### src/rtl/rr_arbiter_4.sv
// rtl/rr_arbiter_4.sv - four-requester round-robin arbiter with hold timeout
module rr_arbiter_4 #(
  parameter int unsigned MAX_HOLD = 8
) (
  input  logic       clk,
  input  logic       rst_n,
  input  logic       e,
  input  logic [3:0] req,
  output logic [3:0] gnt,
  output logic [1:0] gnt_idx,
  output logic       gnt_valid,
  output logic       preempt
);

  typedef enum logic {
    IDLE  = 1'b0,
    GRANT = 1'b1
  } state_t;

  state_t     state_q, state_d;
  logic [1:0] ptr_q, ptr_d;
  logic [7:0] hold_q, hold_d;
  logic [3:0] gnt_d;
  logic [1:0] idx_d;
  logic       valid_d;
  logic       preempt_d;

  logic       win_found;
  logic [1:0] win_idx;
  logic [1:0] cand;
  logic       hold_done;
  logic       owner_req;

  assign hold_done = (hold_q == 8'(MAX_HOLD));
  assign owner_req = req[gnt_idx];

  // Rotating priority search starting at ptr; first set request wins
  always_comb begin
    win_found = 1'b0;
    win_idx   = ptr_q;
    cand      = ptr_q;
    for (int k = 0; k < 4; k++) begin
      cand = ptr_q + 2'(k);
      if (!win_found && req[cand]) begin
        win_found = 1'b1;
        win_idx   = cand;
      end
    end
  end

  // Next-state and registered-output values; release causes checked e first
  always_comb begin
    state_d   = state_q;
    ptr_d     = ptr_q;
    hold_d    = hold_q;
    gnt_d     = gnt;
    idx_d     = gnt_idx;
    valid_d   = gnt_valid;
    preempt_d = 1'b0;
    case (state_q)
      IDLE: begin
        if (e && win_found) begin
          state_d = GRANT;
          gnt_d   = 4'b0001 << win_idx;
          idx_d   = win_idx;
          valid_d = 1'b1;
          hold_d  = 8'd1;
        end else begin
          gnt_d   = 4'b0000;
          valid_d = 1'b0;
        end
      end
      GRANT: begin
        if (!e || !owner_req || hold_done) begin
          state_d   = IDLE;
          gnt_d     = 4'b0000;
          valid_d   = 1'b0;
          ptr_d     = gnt_idx + 2'd1;
          hold_d    = 8'd0;
          // Only a forced release of a still-active, enabled owner is a preemption
          preempt_d = e && owner_req;
        end else begin
          hold_d = hold_q + 8'd1;
        end
      end
      default: begin
        state_d = IDLE;
        gnt_d   = 4'b0000;
        valid_d = 1'b0;
        hold_d  = 8'd0;
      end
    endcase
  end

  // State and output registers with asynchronous clear
  always_ff @(posedge clk or negedge rst_n) begin
    if (!rst_n) begin
      state_q   <= IDLE;
      ptr_q     <= 2'd0;
      hold_q    <= 8'd0;
      gnt       <= 4'b0000;
      gnt_idx   <= 2'd0;
      gnt_valid <= 1'b0;
      preempt   <= 1'b0;
    end else begin
      state_q   <= state_d;
      ptr_q     <= ptr_d;
      hold_q    <= hold_d;
      gnt       <= gnt_d;
      gnt_idx   <= idx_d;
      gnt_valid <= valid_d;
      preempt   <= preempt_d;
    end
  end

endmodule

### config.mk
export PLATFORM = asap7
export DESIGN_NAME = rr_arbiter_4
export DESIGN_NICKNAME = d
export VERILOG_FILES = /design/src/rtl/rr_arbiter_4.sv
export SDC_FILE = /design/constraint.sdc
export NUM_CORES = 1
export LEC_CHECK = 0
export BUFFER_PORTS_ARGS = -buffer_cell BUFx2_ASAP7_75t_R
export CAP_MARGIN = 20
export CORE_UTILIZATION = 52
export CORNER = BC
export CTS_CLUSTER_SIZE = 28
export DETAILED_ROUTE_END_ITERATION = 12
export PLACE_DENSITY = 0.77
export SYNTH_ARGS = -nofsm -noshare
export SYNTH_HDL_FRONTEND = slang
export SYNTH_SLANG_ARGS = --single-unit
### constraint.sdc
# times in ps, capacitances in fF
create_clock -name clk -period 190 [get_ports clk]
set_clock_uncertainty 20 [all_clocks]
set_input_delay 0 -clock clk [delete_from_list [all_inputs] [get_ports clk]]
set_output_delay 0 -clock clk [all_outputs]
set_load 10 [all_outputs]
==> flow_metrics.env, run 1 <==
export IMPL_worstSetupPathType="flop to flop"
export IMPL_grt_util_all_layers_pct=7.03
export IMPL_place_area_sq_um=21.4
export IMPL_cap_violations=0
export IMPL_synth_distinct_cells=33
export IMPL_rr_worst_depth=6
export IMPL_synth_area_per_cell_sq_um=0.146
export IMPL_rsz0062_at_grt="yes"
export IMPL_cts_htree_levels=1
export IMPL_yosysSeqAreaShare_pct=44.8
export IMPL_path_clk_slew_ps=24
export IMPL_arrival_ps=210
export IMPL_synthTopCellsByArea="DFFASRHQNx1 45%, AND2x2 4.9%, INVx1 4.6%"
export IMPL_cts_tree="built"
export IMPL_critPathLaunchType="flop"
export IMPL_grt_use_m2_pct=16.1
export IMPL_die_x_um=7.56
export IMPL_wirelength_um=334
export IMPL_synth_main_ff_cell="DFFASRHQNx1"
export IMPL_clock_latency_ps=34
export IMPL_holdPathStages=5
export IMPL_io_buffers=14
export IMPL_dr_pass1_iters=2
export IMPL_overflow=0
export IMPL_synth_warnings=1
export IMPL_max_freq_mhz=5050
export IMPL_p_per_area_nw_per_um2=36000
export IMPL_cts_path_max_buffers=2
export IMPL_design_area_sq_um=23.6
export IMPL_synth_top_cell_by_area="DFFASRHQNx1"
export IMPL_nets=202
export IMPL_final_setup_tns_ps=-65.1
export IMPL_violations="setup timing"
export IMPL_synthCells=110
export IMPL_area_delta_synth_final_pct=47.1
export IMPL_clock_sinks=19
export IMPL_via_per_inst=5.73
export IMPL_cp_slowest_cell="DFFASRHQNx1"
export IMPL_cp_depth=6
export IMPL_n_antenna_cell=0
export IMPL_critPathMaxFanout=7
export IMPL_worstHoldPathType="input port to flop"
export IMPL_first_global_vias=1218
export IMPL_min_period_ps=198
export IMPL_cts_made_buffers=3
export IMPL_post_place_cells=207
export IMPL_post_synth_top_area_fraction_pct=44.8
export IMPL_crit_buf_inv=1
export IMPL_synthTopCellsByCount="19 x DFFASRHQNx1, 17 x INVx1, 9 x AND2x2, 6 x AO21x1, 6 x NAND2x1"
export IMPL_finalSetupViolCount=14
export IMPL_finalHoldViolCount=0
export IMPL_use_m3_pct=13.8
export IMPL_drv_slew=0
export IMPL_outcome="complete, but fails checks"
export IMPL_relSlewSlack_pct=81.3
export IMPL_finalWorstSetupSlack_ps=-8.19
export IMPL_worst_slew_pin_slew_ps=59.7
export IMPL_num_rows=20
export IMPL_cpMostUsedCell="AND2x2"
export IMPL_cts_root_buffer="BUFx2"
export IMPL_synthArstFlopShare_pct=100
export IMPL_drive_gt1_share_pct=50.5
export IMPL_final_cells=234
export IMPL_drt_iter0_drc=21
export IMPL_critPathRequiredTime_ps=201
export IMPL_pin_count=15
export IMPL_start_util_pct=54.1
export IMPL_grt_pass1_wl_um=526
export IMPL_use_m4_pct=1.64
export IMPL_max_stage_delay_ps=57
export IMPL_dieHeight_um=7.56
export IMPL_p_leak_uw=0.0125
export IMPL_top_usage_layer="M2"
export IMPL_dp_final_hpwl_um=242
export IMPL_coreArea_sq_um=29.7
export IMPL_yosys_register_bits=19
export IMPL_place_congestion=0.501
export IMPL_endpoint_kind="flop"
export IMPL_grt_max_degree=20
export IMPL_synth_most_common_cell="DFFASRHQNx1"
export IMPL_synthesis_area_sq_um=16.1
export IMPL_final_antenna_net_count=0
export IMPL_finalCritPeriodShare_pct=104
export IMPL_cpLargestDelayFamily="compound AO/OA/AOI/OAI gates"
export IMPL_cp_cell_sequence="AND2x2 > AO21x1 > AO22x2 > AO21x2 > BUFx3 > AND2x2"
export IMPL_wl_per_cell_um=1.43
export IMPL_die_area_sq_um=57.2
export IMPL_dr_total_vias=1341
export IMPL_ir_drop_mv=16.9
export IMPL_remaining_drc_errors=0
==> flip-flops by register name (all words and copies together) (netlist names) <==
register   flops
gnt_idx        2
gnt_valid      1
hold_q         8
ptr_q          2
state_q        1
gnt            4
preempt        1
==> placed cells by master (no fill, tap or decap), drive strengths merged, types with 4 or more instances in the layout <==
master	count
AND2	10
AND3	4
AO21	7
AO22	5
BUF	68
DFFASRHQN	19
INV	18
NAND2	7
OAI21	4
OR3	5
OR4	4
TIEHI	19
==> cell families after synthesis <==
group	count (synthesis)	synth area share [%]
AND/OR/NAND/NOR	37	21.6
AO/OA/AOI/OAI	31	24.6
XOR/XNOR	2	1.99
flip-flops	19	44.8
buffers and inverters	20	6.80
other	1	0.272
==> final cells by class <==
| type | count | area (sq um) |
|---|---|---|
| multi-input cells | 70 | 7.93 |
| flip-flops and latches | 19 | 7.20 |
| fillers | 147 | 6.09 |
| repair buffers | 64 | 5.35 |
| well taps | 40 | 1.17 |
| inverters | 18 | 0.875 |
| tie cells | 19 | 0.831 |
| clock buffers | 4 | 0.292 |
==> metrics by stage <==
| step | hold slack (ps) | setup slack [ps] | power, uW | util (%) |
|---|---|---|---|---|
| 2_1_floorplan | -36.9 | -17.7 | 552 | - |
| 3_3_place_gp | -11.3 | -8.70 | 707 | 71.9 |
| 3_5_place_dp | -11.3 | -10.7 | 713 | 71.9 |
| 4_1_cts | 3.29 | -6.22 | 824 | 77.8 |
| 5_1_grt | 5.21 | -10.6 | 876 | 79.5 |
| 6_report | 4.22 | -8.19 | 852 | 79.5 |
==> worst register-to-register path, delay by kind of cell, from the launching register on <==
family	cells	stage delay, ps
simple gates	2	37
buf+inv	1	14
compound gates	3	67
flops	1	57
==> worst paths after layout <==
check | slack, ps | to | from
min in group asynchronous | 8 | hold_q[7]$_DFFE_PN0P_ | rst_n
max reg2reg | -8 | hold_q[7]$_DFFE_PN0P_ | gnt_idx[1]$_DFFE_PN0P_
max in group asynchronous | 128 | ptr_q[0]$_DFFE_PN0P_ | rst_n
max | -8 | hold_q[7]$_DFFE_PN0P_ | gnt_idx[1]$_DFFE_PN0P_
min | 4 | gnt_idx[0]$_DFFE_PN0P_ | req[2]
min reg2reg | 19 | gnt[3]$_DFFE_PN0P_ | gnt[3]$_DFFE_PN0P_
==> repair_timing <==
action | in CTS | in global routing
setup endpoints to repair | 11 | 18
hold buffers | 15 | 0
setup buffers | 3 | 5
endpoints found under the hold margin | 32 | 0
pin swaps | 5 | 7
gates resized for setup | 1 | 2
==> per-layer routing <==
layer | wire (um) | share of wire [%]
M2 | 129 | 39
M3 | 167 | 50
M4 | 24 | 7.2
M5 | 13 | 3.9
M6 | 0 | 0
M7 | 0 | 0
==> power by group <==
| part | total, uW | switching (uW) | internal, uW |
|---|---|---|---|
| logic | 567 | 287 | 280 |
| clock network | 74.6 | 46.4 | 28.2 |
| registers | 211 | 35.6 | 175 |
| total | 852 | 369 | 484 |
Power figures use the tool's default switching activity.
==> run 2, diff against run 1 <==
--- a/config.mk
+++ b/config.mk
@@ -7,11 +7,11 @@
 export LEC_CHECK = 0
 export BUFFER_PORTS_ARGS = -buffer_cell BUFx2_ASAP7_75t_R
 export CAP_MARGIN = 20
-export CORE_UTILIZATION = 52
+export CORE_UTILIZATION = 57
 export CORNER = BC
 export CTS_CLUSTER_SIZE = 28
 export DETAILED_ROUTE_END_ITERATION = 12
-export PLACE_DENSITY = 0.77
+export PLACE_DENSITY = 0.8
 export SYNTH_ARGS = -nofsm -noshare
 export SYNTH_HDL_FRONTEND = slang
 export SYNTH_SLANG_ARGS = --single-unit
==> constraint.sdc (replaced) <==
# times in ps, capacitances in fF
create_clock -name clk -period 207 [get_ports clk]
set_clock_uncertainty 20 [all_clocks]
set_input_delay 0 -clock clk [delete_from_list [all_inputs] [get_ports clk]]
set_output_delay 0 -clock clk [all_outputs]
set_load 10 [all_outputs]
==> flow_metrics.env, run 2 (same netlist as run 1, synthesis figures left out) <==
export IMPL_cts_tree="built"
export IMPL_worstSetupPathType="flop to flop"
export IMPL_final_antenna_net_count=0
export IMPL_switching_power_uw=313
export IMPL_dp_final_hpwl_um=223
export IMPL_reg_top3="hold_q: 8 flops, gnt: 4 flops"
export IMPL_start_util_pct=59.8
export IMPL_r2r_slack_ps=4
export IMPL_wl_m2_um=112
export IMPL_drive_gt1_share_pct=43.4
export IMPL_cts_path_max_buffers=2
export IMPL_remaining_drc_errors=0
export IMPL_die_x_um=7.31
export IMPL_wirelength_um=304
export IMPL_finalSetupViolCount=0
export IMPL_power_frac_comb_pct=60.3
export IMPL_min_period_ps=203
export IMPL_p_leak_uw=0.0102
export IMPL_outcome="completed"
export IMPL_finalCritPeriodShare_pct=98.0
export IMPL_clock_latency_ps=33
export IMPL_n_antenna_cell=0
export IMPL_pin_count=15
export IMPL_wl_m4_um=25
export IMPL_drv_slew=0
export IMPL_rsz0062_at_grt="no"
export IMPL_p_per_area_nw_per_um2=31800
export IMPL_path_clk_slew_ps=24
export IMPL_finalWorstSetupSlack_ps=4.07
export IMPL_cts_made_buffers=3
export IMPL_grt_pass1_wl_um=521
export IMPL_place_congestion=0.536
export IMPL_arrival_ps=207
export IMPL_first_global_vias=1204
export IMPL_cts_root_buffer="BUFx2"
export IMPL_worstHoldPathType="input port to flop"
export IMPL_cp_slowest_cell="DFFASRHQNx1"
export IMPL_wl_m3_um=151
export IMPL_cts_htree_levels=1
export IMPL_sw_frac_of_total_pct=45.9
export IMPL_cp_cell_sequence="INVx1 > AO22x1 > AO222x2 > OR2x2 > OAI22x1 > BUFx2"
export IMPL_largest_reg_flops=8
export IMPL_regMostFlops="hold_q"
export IMPL_cap_violations=0
export IMPL_max_stage_delay_ps=51
export IMPL_dieHeight_um=7.31
export IMPL_seq_power_share_pct=29.8
export IMPL_layout_commonest_cell="BUFx2"
export IMPL_wl_per_cell_um=1.44
export IMPL_max_freq_mhz=4930
export IMPL_nFillCells=130
export IMPL_overflow=0
export IMPL_post_place_ws_ps=6.79
export IMPL_final_setup_tns_ps=0
export IMPL_endpoint_kind="flop"
export IMPL_fin_util_pct=79.8
export IMPL_dr_total_vias=1243
export IMPL_die_area_sq_um=53.5
export IMPL_io_buffers=14
export IMPL_cell_internal_pwr_uw=369
export IMPL_via_per_inst=5.89
export IMPL_holdWs_ps=2.66
export IMPL_nets=181
export IMPL_pwr_share_clk_pct=9.9
export IMPL_area_delta_synth_final_pct=33.4
export IMPL_clock_sinks=19
export IMPL_drt_iter0_drc=26
export IMPL_grt_max_degree=20
export IMPL_critPathRequiredTime_ps=211
export IMPL_relSlewSlack_pct=81.8
export IMPL_worst_slew_pin_slew_ps=58.2
export IMPL_coreArea_sq_um=26.9
export IMPL_grt_util_all_layers_pct=7.90
export IMPL_ir_drop_mv=15.9
export IMPL_dr_pass1_iters=2
export IMPL_num_rows=19
export IMPL_critPathLaunchType="flop"
export IMPL_critPathMaxFanout=4
export IMPL_mostFrequentLayoutCells="33 x BUFx2, 19 x DFFASRHQNx1, 19 x TIEHIx1"
export IMPL_finalHoldViolCount=0
==> run 2: cell types whose count changed in the layout (fill, tap and decap cells not counted), sizes merged <==
cell	delta
BUF	-21
==> run 2: cell type report <==
class	count	area [sq um]	area share (%)
well taps	38	1.11	5.17
repair buffers	43	3.40	15.8
tie cells	19	0.831	3.87
inverters	18	0.860	4.01
flip-flops and latches	19	7.20	33.6
clock buffers	4	0.292	1.36
multi-input cells	70	7.76	36.2
==> run 2: final timing paths <==
kind	startpoint	endpoint	cells past startpoint
max	ptr_q[1]$_DFFE_PN0P_	gnt[3]$_DFFE_PN0P_	6
min	req[1]	gnt_idx[0]$_DFFE_PN0P_	4
max reg2reg	ptr_q[1]$_DFFE_PN0P_	gnt[3]$_DFFE_PN0P_	6
min reg2reg	gnt[1]$_DFFE_PN0P_	gnt[1]$_DFFE_PN0P_	1
max in group asynchronous	rst_n	hold_q[5]$_DFFE_PN0P_	6
min in group asynchronous	rst_n	ptr_q[1]$_DFFE_PN0P_	6
==> run 2: critical path, delay by kind of cell (launching register included) <==
| family | cells | cell delay, ps |
|---|---|---|
| flops | 1 | 51 |
| compound gates | 3 | 68 |
| simple gates | 1 | 22 |
| buf+inv | 2 | 31 |
==> run 2: routing by layer <==
metal	part of all wire (%)	global-route usage, %
M4	8.2	2.03
M7	0	0
M6	0	0
M3	50	15.5
M2	37	17.5
M5	4.6	3.82
==> run 2: through the flow <==
stage	area (sq um)	std cells	total power, uW
2_1_floorplan	16.9	128	503
3_3_place_gp	19.8	189	573
3_5_place_dp	19.8	189	579
4_1_cts	21.2	208	662
5_1_grt	21.4	211	703
6_report	21.4	211	682
==> run 2: repair_timing <==
item | in CTS | in global routing
hold endpoints to repair | 31 | 0
hold buffers | 15 | 0
setup endpoints to repair | 0 | 4
setup buffers | 0 | 3
resized for setup | 0 | 1
==> run 2: power groups by stage <==
stage	Sequential [uW]	Combinational (uW)	Clock, uW
after global routing	206	425	71.5
after detailed placement	209	370	0
after floorplan	210	293	0
after global placement	208	366	0
final	203	411	67.5
after CTS	205	389	68.6
==> run 3, diff against run 2 <==
--- a/config.mk
+++ b/config.mk
@@ -7,10 +7,12 @@
 export LEC_CHECK = 0
 export BUFFER_PORTS_ARGS = -buffer_cell BUFx2_ASAP7_75t_R
 export CAP_MARGIN = 20
+export CORE_MARGIN = 2
 export CORE_UTILIZATION = 57
 export CORNER = BC
 export CTS_CLUSTER_SIZE = 28
 export DETAILED_ROUTE_END_ITERATION = 12
+export HOLD_SLACK_MARGIN = 12.0
 export PLACE_DENSITY = 0.8
 export SYNTH_ARGS = -nofsm -noshare
 export SYNTH_HDL_FRONTEND = slang
==> flow_metrics.env, run 3 (same netlist as run 1, synthesis figures left out) <==
export IMPL_outcome="completed"
export IMPL_nets=193
export IMPL_dieHeight_um=9.31
export IMPL_min_period_ps=203
export IMPL_final_antenna_net_count=0
export IMPL_drive_gt1_share_pct=47.6
export IMPL_dr_total_vias=1351
export IMPL_critPathMaxFanout=4
export IMPL_ir_drop_mv=13.3
export IMPL_p_leak_uw=0.0110
export IMPL_die_area_sq_um=86.7
export IMPL_start_util_pct=59.8
export IMPL_regMostFlops="hold_q"
export IMPL_dp_final_hpwl_um=234
export IMPL_worstHoldPathType="input port to flop"
export IMPL_cts_path_max_buffers=2
export IMPL_worstSetupPathType="flop to flop"
export IMPL_cap_violations=0
export IMPL_drv_slew=0
export IMPL_grt_max_degree=20
export IMPL_finalHoldViolCount=0
export IMPL_layout_commonest_cell="BUFx2"
export IMPL_place_congestion=0.507
export IMPL_final_cells=223
export IMPL_largest_reg_flops=8
export IMPL_area_delta_synth_final_pct=38.8
export IMPL_grt_util_all_layers_pct=4.90
export IMPL_first_global_vias=1232
export IMPL_rsz0062_at_grt="no"
export IMPL_wl_m3_um=183
export IMPL_coreArea_sq_um=26.9
export IMPL_cts_root_buffer="BUFx2"
export IMPL_critPathLaunchType="flop"
export IMPL_top_layer="M5"
export IMPL_path_clk_slew_ps=24
export IMPL_die_x_um=9.31
export IMPL_relSlewSlack_pct=81.2
export IMPL_endpoint_kind="flop"
export IMPL_cts_tree="built"
export IMPL_via_per_inst=6.06
export IMPL_n_antenna_cell=0
export IMPL_wl_m4_um=31
export IMPL_cts_htree_levels=1
export IMPL_post_place_cells=191
export IMPL_p_per_area_nw_per_um2=31200
export IMPL_remaining_drc_errors=0
export IMPL_wl_m2_um=125
export IMPL_wl_per_cell_um=1.57
export IMPL_pin_count=15
export IMPL_wirelength_um=349
export IMPL_fin_util_pct=83.1
export IMPL_critPathRequiredTime_ps=211
export IMPL_mostFrequentLayoutCells="42 x BUFx2, 19 x DFFASRHQNx1, 19 x TIEHIx1"
export IMPL_io_buffers=14
export IMPL_dr_pass1_iters=2
export IMPL_max_freq_mhz=4920
export IMPL_reg_top3="hold_q: 8 flops, gnt: 4 flops"
export IMPL_arrival_ps=207
export IMPL_clock_sinks=19
export IMPL_finalSetupViolCount=0
export IMPL_worst_slew_pin_slew_ps=60.2
export IMPL_drt_iter0_drc=27
export IMPL_finalCritPeriodShare_pct=98.1
export IMPL_overflow=0
export IMPL_grt_pass1_wl_um=564
export IMPL_cts_made_buffers=3
export IMPL_num_rows=19
export IMPL_clock_latency_ps=34
-- run 3: metrics by stage --
stage,total power [uW],setup WS [ps],hold WS [ps],instance area (sq um),setup TNS (ps)
floorplan,503,-0.678,-36.9,16.9,-1.21
finish,697,3.92,13.3,22.3,0
global route,719,0.0606,12.7,22.3,0
detailed placement,580,0.812,-10.7,19.9,0
global placement,575,3.19,-11.3,19.9,0
CTS,677,0.976,13.9,22.0,0
-- run 3: what timing repair did --
item / CTS / global route
hold buffers: 24 / 0
pin swaps: 0 / 1
endpoints found under the hold margin: 36 / 0
resized for setup: 0 / 2
endpoints found under the setup margin: 1 / 4
setup buffers: 1 / 3
-- run 3: report_power, final --
part / switching [uW] / internal, uW
Clock: 42.4 / 25.9
Sequential: 41.1 / 161
Combinational: 235 / 192
Total: 318 / 379
-- run 3: cell type report --
class,count,area (sq um)
Tap cell,38,1.11
Inverter,18,0.875
Sequential cell,19,7.20
Tie cell,19,0.831
Timing Repair Buffer,55,4.26
Clock buffer,4,0.292
Fill cell,112,4.55
Multi-Input combinational cell,70,7.76
-- run 3: worst paths after layout --
| check | from | endpoint | slack, ps | cells after the start |
|---|---|---|---|---|
| hold / removal | req[3] | ptr_q[0]$_DFFE_PN0P_ | 13 | 6 |
| min in group asynchronous | rst_n | gnt[1]$_DFFE_PN0P_ | 20 | 7 |
| max in group asynchronous | rst_n | hold_q[5]$_DFFE_PN0P_ | 133 | 7 |
| setup reg to reg | ptr_q[1]$_DFFE_PN0P_ | gnt_idx[0]$_DFFE_PN0P_ | 4 | 7 |
| hold reg to reg | gnt[1]$_DFFE_PN0P_ | gnt[1]$_DFFE_PN0P_ | 19 | 1 |
| setup / recovery | ptr_q[1]$_DFFE_PN0P_ | gnt_idx[0]$_DFFE_PN0P_ | 4 | 7 |
-- run 3: layer usage --
| metal | global-route usage (%) | vias to the layer above |
|---|---|---|
| M4 | 1.53 | 13 |
| M1 | - | 514 |
| M2 | 10.2 | 744 |
| M5 | 1.31 | 0 |
| M7 | 0 | - |
| M3 | 10.5 | 80 |
| M6 | 0 | 0 |
-- run 3: critical path, cell delays in order (launching register included) --
cell and delay (ps):
DFFASRHQNx1 53, INVx2 12, AO22x1 20, AO222x2 30, BUFx2 15, OR2x2 22, OAI21x1 7, BUFx2 13
